$ cat src/rtl/ps2_pkg.sv
// Shared types and helpers for the device-side PS/2 engine.
package ps2_pkg;

  typedef enum logic [2:0] {
    IDLE,
    TX,
    RX_WAIT,
    RX,
    ACK
  } state_t;

  // start + 8 data + parity + stop
  localparam int FRAME_BITS = 11;
  // host-to-device samples: 8 data + parity + stop
  localparam int RX_BITS = 10;

  // Parity bit that makes the total count of ones odd.
  function automatic logic odd_parity(input logic [7:0] b);
    return ~(^b);
  endfunction

endpackage

$ cat src/rtl/ps2_line_sync.sv
// Synchronizer chains for the sensed PS/2 clock and data lines.
// Flops reset to 1 so a reset never looks like a host request-to-send.
module ps2_line_sync #(
  parameter int SYNC = 2
) (
  input  logic clk,
  input  logic rst,
  input  logic clk_in,
  input  logic data_in,
  output logic clk_sync,
  output logic data_sync
);

  logic [SYNC-1:0] clk_ff;
  logic [SYNC-1:0] data_ff;

  // Shift both line samples through SYNC flops.
  always_ff @(posedge clk or posedge rst) begin
    if (rst) begin
      clk_ff  <= '1;
      data_ff <= '1;
    end else begin
      clk_ff[0]  <= clk_in;
      data_ff[0] <= data_in;
      for (int i = 1; i < SYNC; i++) begin
        clk_ff[i]  <= clk_ff[i-1];
        data_ff[i] <= data_ff[i-1];
      end
    end
  end

  assign clk_sync  = clk_ff[SYNC-1];
  assign data_sync = data_ff[SYNC-1];

endmodule

$ cat src/rtl/ps2_device.sv
// Device-side PS/2 engine: generates the PS/2 clock, sends device-to-host
// frames from a byte handshake, and receives/acknowledges host frames.
//
// state   | meaning
// IDLE    | lines released, watching for request-to-send or a held byte
// TX      | sending 11-bit frame; phase 0 = clk released, phase 1 = clk low
// RX_WAIT | request-to-send seen, half-period delay before first clock
// RX      | 10 clock pulses; phase 0 = clk low, phase 1 = clk high + sample
// ACK     | data held low across one more clock pulse, then result strobe
module ps2_device
  import ps2_pkg::*;
#(
  parameter int HALF     = 25,
  parameter int IDLE_MIN = 50,
  parameter int SYNC     = 2
) (
  input  logic       clk,
  input  logic       rst,
  input  logic       clk_in,
  input  logic       data_in,
  output logic       n_clk_out,
  output logic       n_data_out,
  input  logic [7:0] tx_data,
  input  logic       tx_valid,
  output logic       tx_ready,
  output logic [7:0] rx_data,
  output logic       rx_valid,
  output logic       rx_err,
  output logic       busy
);

  localparam int CW = $clog2(HALF) + 1;
  localparam int IW = $clog2(IDLE_MIN + 1);
  localparam logic [CW-1:0] CNT_LOAD   = CW'(HALF - 1);
  localparam logic [CW-1:0] CNT_SAMPLE = CW'(HALF - 1 - HALF / 2);
  localparam logic [IW-1:0] IDLE_FULL  = IW'(IDLE_MIN);
  localparam logic [3:0]    GUARD_LOAD = 4'(SYNC + 1);
  localparam logic [3:0]    TX_LAST    = 4'(FRAME_BITS - 1);
  localparam logic [3:0]    RX_LAST    = 4'(RX_BITS - 1);

  logic clk_sync, data_sync;

  ps2_line_sync #(.SYNC(SYNC)) u_sync (
    .clk       (clk),
    .rst       (rst),
    .clk_in    (clk_in),
    .data_in   (data_in),
    .clk_sync  (clk_sync),
    .data_sync (data_sync)
  );

  state_t          state_q, state_d;
  logic [CW-1:0]   cnt_q, cnt_d;
  logic            phase_q, phase_d;
  logic [3:0]      bit_q, bit_d;
  logic [3:0]      guard_q, guard_d;
  logic [9:0]      rx_shift_q, rx_shift_d;
  logic [IW-1:0]   idle_q;
  logic [7:0]      hold_q;
  logic            held_q;
  logic            tx_done, rx_done, cnt_end;
  logic [10:0]     tx_frame;

  assign tx_frame = {1'b1, odd_parity(hold_q), hold_q, 1'b0};
  assign cnt_end  = (cnt_q == '0);
  assign tx_ready = ~held_q;
  assign busy     = (state_q != IDLE);

  // Line lows are combinational from state so a reset releases them at once.
  // The guard masks request-to-send detection for a few cycles after we let
  // go of a line, while the synchronized view still shows our own drive.
  always_comb begin
    state_d    = state_q;
    cnt_d      = cnt_q;
    phase_d    = phase_q;
    bit_d      = bit_q;
    guard_d    = guard_q;
    rx_shift_d = rx_shift_q;
    n_clk_out  = 1'b1;
    n_data_out = 1'b1;
    tx_done    = 1'b0;
    rx_done    = 1'b0;
    case (state_q)
      IDLE: begin
        if (guard_q != 4'd0) guard_d = guard_q - 4'd1;
        if (guard_q == 4'd0 && clk_sync && !data_sync) begin
          state_d = RX_WAIT;
          cnt_d   = CNT_LOAD;
        end else if (held_q && idle_q == IDLE_FULL) begin
          state_d = TX;
          cnt_d   = CNT_LOAD;
          phase_d = 1'b0;
          bit_d   = 4'd0;
        end
      end
      TX: begin
        n_data_out = tx_frame[bit_q];
        if (phase_q) n_clk_out = 1'b0;
        if (!cnt_end) begin
          cnt_d = cnt_q - 1'b1;
        end else if (!phase_q) begin
          if (!clk_sync) begin
            state_d = IDLE;
            guard_d = GUARD_LOAD;
          end else begin
            phase_d = 1'b1;
            cnt_d   = CNT_LOAD;
          end
        end else if (bit_q == TX_LAST) begin
          state_d = IDLE;
          guard_d = GUARD_LOAD;
          tx_done = 1'b1;
        end else begin
          bit_d   = bit_q + 4'd1;
          phase_d = 1'b0;
          cnt_d   = CNT_LOAD;
        end
      end
      RX_WAIT: begin
        if (cnt_end) begin
          state_d = RX;
          cnt_d   = CNT_LOAD;
          phase_d = 1'b0;
          bit_d   = 4'd0;
        end else begin
          cnt_d = cnt_q - 1'b1;
        end
      end
      RX: begin
        if (!phase_q) begin
          n_clk_out = 1'b0;
          if (cnt_end) begin
            phase_d = 1'b1;
            cnt_d   = CNT_LOAD;
          end else begin
            cnt_d = cnt_q - 1'b1;
          end
        end else if (cnt_q == CNT_SAMPLE && !clk_sync) begin
          state_d = IDLE;
          guard_d = GUARD_LOAD;
        end else begin
          if (cnt_q == CNT_SAMPLE) rx_shift_d = {data_sync, rx_shift_q[9:1]};
          if (cnt_end) begin
            phase_d = 1'b0;
            cnt_d   = CNT_LOAD;
            if (bit_q == RX_LAST) state_d = ACK;
            else bit_d = bit_q + 4'd1;
          end else begin
            cnt_d = cnt_q - 1'b1;
          end
        end
      end
      ACK: begin
        n_data_out = 1'b0;
        if (!phase_q) n_clk_out = 1'b0;
        if (!cnt_end) begin
          cnt_d = cnt_q - 1'b1;
        end else if (!phase_q) begin
          phase_d = 1'b1;
          cnt_d   = CNT_LOAD;
        end else begin
          state_d = IDLE;
          guard_d = GUARD_LOAD;
          rx_done = 1'b1;
        end
      end
      default: state_d = IDLE;
    endcase
  end

  // FSM and bit-timing registers.
  always_ff @(posedge clk or posedge rst) begin
    if (rst) begin
      state_q    <= IDLE;
      cnt_q      <= '0;
      phase_q    <= 1'b0;
      bit_q      <= 4'd0;
      guard_q    <= 4'd0;
      rx_shift_q <= '0;
    end else begin
      state_q    <= state_d;
      cnt_q      <= cnt_d;
      phase_q    <= phase_d;
      bit_q      <= bit_d;
      guard_q    <= guard_d;
      rx_shift_q <= rx_shift_d;
    end
  end

  // Count clocks with both lines high, saturating; any low restarts it.
  always_ff @(posedge clk or posedge rst) begin
    if (rst) idle_q <= '0;
    else if (clk_sync && data_sync) begin
      if (idle_q != IDLE_FULL) idle_q <= idle_q + 1'b1;
    end else idle_q <= '0;
  end

  // Holding register: byte stays held through inhibit aborts until sent.
  always_ff @(posedge clk or posedge rst) begin
    if (rst) begin
      hold_q <= '0;
      held_q <= 1'b0;
    end else if (tx_valid && tx_ready) begin
      hold_q <= tx_data;
      held_q <= 1'b1;
    end else if (tx_done) begin
      held_q <= 1'b0;
    end
  end

  // Publish a received byte once the acknowledge completes.
  always_ff @(posedge clk or posedge rst) begin
    if (rst) begin
      rx_valid <= 1'b0;
      rx_err   <= 1'b0;
      rx_data  <= '0;
    end else begin
      rx_valid <= rx_done;
      rx_err   <= rx_done & ((rx_shift_q[8] != odd_parity(rx_shift_q[7:0])) | ~rx_shift_q[9]);
      if (rx_done) rx_data <= rx_shift_q[7:0];
    end
  end

endmodule

$ cat config.mk
export PLATFORM = asap7
export DESIGN_NAME = ps2_device
export DESIGN_NICKNAME = d
export VERILOG_FILES = /design/src/rtl/ps2_pkg.sv /design/src/rtl/ps2_line_sync.sv /design/src/rtl/ps2_device.sv
export SDC_FILE = /design/constraint.sdc
export NUM_CORES = 1
export LEC_CHECK = 0
export ABC_AREA = 1
export BUFFER_PORTS_ARGS = -buffer_cell BUFx2_ASAP7_75t_R
export CAP_MARGIN = 20
export CORE_MARGIN = 1.2
export CORE_UTILIZATION = 30
export CORNER = TC
export DETAILED_ROUTE_END_ITERATION = 8
export PLACE_DENSITY = 0.56
export SYNTH_ARGS = -nofsm -noshare
export SYNTH_HDL_FRONTEND = slang
export SYNTH_SLANG_ARGS = --single-unit
$ cat constraint.sdc
# times in ps, capacitances in fF
create_clock -name clk -period 290 [get_ports clk]
set_input_delay 43.5 -clock clk [delete_from_list [all_inputs] [get_ports clk]]
set_output_delay 43.5 -clock clk [all_outputs]
set_load 5 [all_outputs]
Word-level counts from Yosys, hierarchy flattened
Cells that the tools add are included.
{ "classes": {"addsub": 4, "n_lt_le_gt_ge": 1, "n_eq_ne": 34, "mux": 75, "bitwise_logic": 7, "reduce_logical": 26} }
{ "ops": {"columns": ["op", "n"], "rows": [
  ["$mux W6", 13],
  ["$mux W4", 19],
  ["$mux W3", 13],
  ["$pmux W4 S4", 2],
  ["$pmux W6 S5", 1],
  ["$ne A2 B2 Y1 const B", 14],
  ["$mux W1", 22],
  ["$ne A3 B3 Y1 const B", 7],
  ["$reduce_xor A8 Y1", 2],
  ["$pmux W3 S5", 1],
  ["$reduce_and A6 Y1", 2],
  ["$reduce_bool A4 Y1", 3],
  ["$reduce_and A11 Y1", 1],
  ["$reduce_and A10 Y1", 1],
  ["$reduce_and A9 Y1", 1],
  ["$eq A4 B4 Y1 const B", 2],
  ["$add A6 B1 Y6 const B", 1],
  ["$eq A3 B2 Y1 const B", 2],
  ["$eq A6 B4 Y1 const B", 1],
  ["$eq A6 B6 Y1 const B", 1],
  ["$logic_and A1 B1 Y1", 6],
  ["$logic_not A6 Y1", 1],
  ["$ne A6 B6 Y1 const B", 1],
  ["$sub A6 B1 Y6 const B", 1],
  ["23 further kinds", 29]
]} }
{ "word_totals": {"ff_bits": 57, "inputBits": 13} }

Logic depth before layout (Yosys ltp)
{ "logic_depth": {"depth_word": 7, "ltp_mapped": 10, "depth_no_buf": 10} }

Hierarchy
A second synthesis with hierarchy kept.
{ "hier_totals": {"hier_cells": 393, "area_unflattened_um2": 53.611} }
{ "modules_own_cells": {"columns": ["module", "instances", "cells_per_inst", "area_each_um2", "seq_area_each_um2"], "rows": [
  ["ps2_device", 1, 383, 51.686, 20.091],
  ["ps2_line_sync", 1, 10, 1.925, 1.516]
]} }

Worst setup path before layout
OpenSTA, ideal clock, no wires.
{ "synth_path": {"path_type": "register to register", "startpoint": "reg state_q[2]", "endpoint": "reg rx_shift_q[1]", "setup_ps": 18.7, "t_arrival_ps": 281.4, "required_ps": 271.3, "path_slack_ps": -10.2, "path_stages_with_launch": 10, "path_buffers": 1, "synth_period_minus_slack_ps": 300.2, "path_cell_list": "DFFASRHQNx1 INVx4 NOR2x2 NAND2x2 INVx4 NAND2x2 INVx4 NAND2x2 BUFx6f AO21x2"} }
{ "synth_via": {"elab_chain_len": 2} }
{ "synth_rtl": {"columns": ["item", "line", "source"], "rows": [
  ["from (decl)", "ps2_device.sv:52", "state_t state_q, state_d;"],
  ["from (signal assigned)", "ps2_device.sv:181", "state_q <= state_d;"],
  ["$eq A3 B2 Y1", "ps2_device.sv:83", "case (state_q)"],
  ["$reduce_and A4 Y1 (no line)", null, null],
  ["to (signal assigned)", "ps2_device.sv:186", "rx_shift_q <= rx_shift_d;"],
  ["to (decl)", "ps2_device.sv:57", "logic [9:0] rx_shift_q, rx_shift_d;"]
]} }
Every way passes these cells.
A chain may end at the register's enable or synchronous reset.

Worst setup path after layout
{ "layout_path": {"startpoint": "reg bit_q[0]", "endpoint": "out n_data_out"} }
{ "layout_via": {"elab_chain_len": 3} }
{ "layout_rtl": {"columns": ["item", "line", "source"], "rows": [
  ["from (decl)", "ps2_device.sv:55", "logic [3:0] bit_q, bit_d;"],
  ["from (signal assigned)", "ps2_device.sv:184", "bit_q <= bit_d;"],
  ["$bmux W1 S4", "ps2_device.sv:97", "n_data_out = tx_frame[bit_q];"],
  ["$mux W1 (not written as such)", "ps2_device.sv:97", null],
  ["$pmux W1 S2", "ps2_device.sv:83", null],
  ["to (decl)", "ps2_device.sv:22", "output logic n_data_out,"]
]} }
Every way passes these cells. The select of a mux whose other input is x is not followed.

==> run metrics <==
status finished with violations; failing checks negative setup slack; CP endpoint kind primary output; vias in the first global route 3,649; Seq/Total Area, Yosys 0.3944; worst skew pair latency 63 ps; max incr delay on CP 76 ps; Avg Vias per Cell 5.669; crit path cell chain BUFx3 > AO21x1 > AOI21x1 > AOI211x1 > NOR2x1 > AOI21x1 > OAI21x1 > BUFx3; setup TNS -91.58 ps; GR Util M2 0.1228; Ys Warns 1; grt ovf 0; Synth Instances 406; Worst Tran Pin Value 113.3 ps; IO Count 27; vias 3,787; DP Cell Count 623; Slew Viols, Final 0; Setup WS post-layout -46.99 ps; RSZ-0062 raised after global routing yes; cts bufs inserted 9; Nets 578; grt M3 use 0.1018; DR iter-0 viols 69; Setup Skew 4.622 ps; max-cap violation count 0; Root Buffer BUFx4; DRT antenna net count 0; finished layout cell area 70.36 sq um; Die Height 15.91 um; area growth from synthesis to layout 28.42%; gp weighted congestion 0.5491; 1st-pass router iterations 2; crit path kind register to primary output; #FFs+latches synth 57; Distinct cells, synth 32; worst endpoint required time 247 ps; leak pwr 53.95 nW; FP Rows 49; first-pass GRT wire length 1692 um; placeable core area 177.9 sq um; Slowest-stage cell, CP DFFASRHQNx1; largest net degree at the start of global routing 25; Worst Hold Class primary input to register; WL/cell 1.530 um; Worst setup SP type register; fin crit period 337.0 ps; M4 Use GR 0.01446; Worst-path clk slew 22 ps; endpoints failing setup 4; die area 253.3 sq um; PD cells 18,410 mW/mm^2; Clock Path Buffers 2; drc violations 0; Port Buf Inserts 26; fmax 2967 MHz; Crit path arrival time 293 ps; clk sinks 57; Die Wd 15.91 um; synthesized area 54.79 sq um; final WL 1022 um; CTS tree built; cell area after placement 65.42 sq um; H-tree Lvls 3; Layout Cells excl Fill 668; final period utilization 1.162; Initial Utilization 0.3080; GRT Max-Usage Layer M2; diode count 0; DP HPWL 790.5 um; average size of a mapped cell 0.1350 sq um; final hold violations 0; VDD IR max 0.003964 V; FILL cells 889; Tot GR Track Use 0.05278; share of cells above drive strength 1 0.3509; largest fanout on the critical path 4; Worst slew margin 0.6458
[worst paths after layout]
check | startpoint | end | slack [ps] | cells past startpoint
max in group asynchronous | rst | cnt_q[0] | 190 | 4
hold / removal | data_in | u_sync.data_ff[0] | 13 | 3
hold reg to reg | u_sync.clk_ff[0] | u_sync.clk_ff[1] | 47 | 1
setup reg to reg | state_q[2] | guard_q[1] | -1 | 11
min in group asynchronous | rst | idle_q[3] | 17 | 3
setup / recovery | bit_q[0] | n_data_out | -47 | 8
[metal layers]
metal	part of all wire	wire, um
M5	0.027	28
M7	0	0
M3	0.49	496
M2	0.43	436
M4	0.059	60
M6	0	0
[worst max-delay path: cells and delay by family, from the launching register on]
| kind | cells | cell delay, ps |
|---|---|---|
| AND/OR/NAND/NOR | 1 | 17 |
| AO/OA/AOI/OAI | 5 | 80 |
| buffers and inverters | 2 | 57 |
| flip-flops | 1 | 76 |
[area by class of cell]
class | instances | area (sq um) | share of cell area
inverters | 76 | 3.689 | 0.05242
clock inverters | 5 | 0.4666 | 0.006631
tie cells | 57 | 2.493 | 0.03543
multi-input cells | 268 | 29.83 | 0.4240
flip-flops and latches | 57 | 21.61 | 0.3071
well taps | 98 | 2.858 | 0.04061
repair buffers | 96 | 8.223 | 0.1169
clock buffers | 11 | 1.196 | 0.01699
[per-stage QoR]
step / hold WS, ps / util / total power [mW] / setup slack, ps
6_report: 13.11 / 0.3955 / 1.296 / -46.99
2_1_floorplan: 33.12 / - / 0.9006 / -9.716
4_1_cts: 10.78 / 0.3907 / 1.281 / -49.96
5_1_grt: 9.720 / 0.3955 / 1.353 / -60.61
3_3_place_gp: 47.66 / 0.3678 / 1.052 / 1.903
3_5_place_dp: 47.74 / 0.3678 / 1.057 / -0.7753
[power breakdown]
part           internal [mW]  switching [mW]  leakage [nW]
Clock                 0.0824          0.0965          2.01
Sequential             0.221          0.0330          8.79
Combinational          0.375           0.488          43.2
[layout by cell type (no fill, tap or decap), types with 3 or more instances in the layout]
| cell type | instances |
|---|---|
| INVx4 | 6 |
| NAND2x1 | 34 |
| BUFx2 | 37 |
| AND3x1 | 11 |
| INVx3 | 3 |
| DFFASRHQNx1 | 57 |
| AO21x2 | 8 |
| BUFx4 | 9 |
| NOR2x1 | 52 |
| INVx1 | 61 |
| NOR2x2 | 9 |
| INVx2 | 9 |
| AO21x1 | 32 |
| NAND2x2 | 13 |
| OR3x1 | 4 |
| NOR3x2 | 4 |
| BUFx6f | 6 |
| OAI21x1 | 29 |
| OA21x2 | 8 |
| AND2x2 | 12 |
| AOI21x1 | 11 |
| NAND3x1 | 14 |
| XOR2x2 | 17 |
| BUFx3 | 54 |
| TIEHIx1 | 57 |
[cell usage after synthesis, drive strengths merged]
cell type / count / area share
INV: 76 / 0.066
NOR2: 61 / 0.10
DFFASRHQN: 57 / 0.39
NAND2: 46 / 0.084
AO21: 40 / 0.066
OAI21: 29 / 0.062
XOR2: 17 / 0.050
NAND3: 15 / 0.044
AND2: 13 / 0.022
AND3: 11 / 0.018
AOI21: 11 / 0.023
OA21: 8 / 0.015
BUF: 5 / 0.0090
NOR3: 5 / 0.022
OR3: 4 / 0.0064
AND4: 2 / 0.0037
AO221: 2 / 0.0053
AO22: 1 / 0.0024
AOI211: 1 / 0.0032
OR4: 1 / 0.0019
TIEHI: 1 / 0.00080
[registers in the layout, summed over array words and instances (netlist names)]
| signal | flops |
|---|---|
| phase_q | 1 |
| idle_q | 6 |
| rx_shift_q | 10 |
| u_sync.data_ff | 2 |
| held_q | 1 |
| cnt_q | 6 |
| guard_q | 4 |
| hold_q | 8 |
| rx_valid | 1 |
| rx_err | 1 |
| rx_data | 8 |
| u_sync.clk_ff | 2 |
| state_q | 3 |
| bit_q | 4 |
[cells by family (layout without fill, tap and decap cells)]
logic type / count (synthesis) / after routing / share of synthesized area
other cells: 1 / 57 / 0.0007983
flops: 57 / 57 / 0.3944
xor+xnor: 17 / 17 / 0.04976
compound gates: 92 / 92 / 0.1770
simple gates: 158 / 159 / 0.3028
buf+inv: 81 / 188 / 0.07531
[repair_timing]
| item | in CTS | in global routing |
|---|---|---|
| setup buffers | 13 | 4 |
| pin swaps | 11 | 12 |
| resized for setup | 9 | 11 |
| hold endpoints to repair | 12 | 0 |
| gates cloned | 1 | 0 |
| endpoints found under the setup margin | 5 | 32 |
| hold buffers | 13 | 0 |
(Power assumes the default switching activity.)
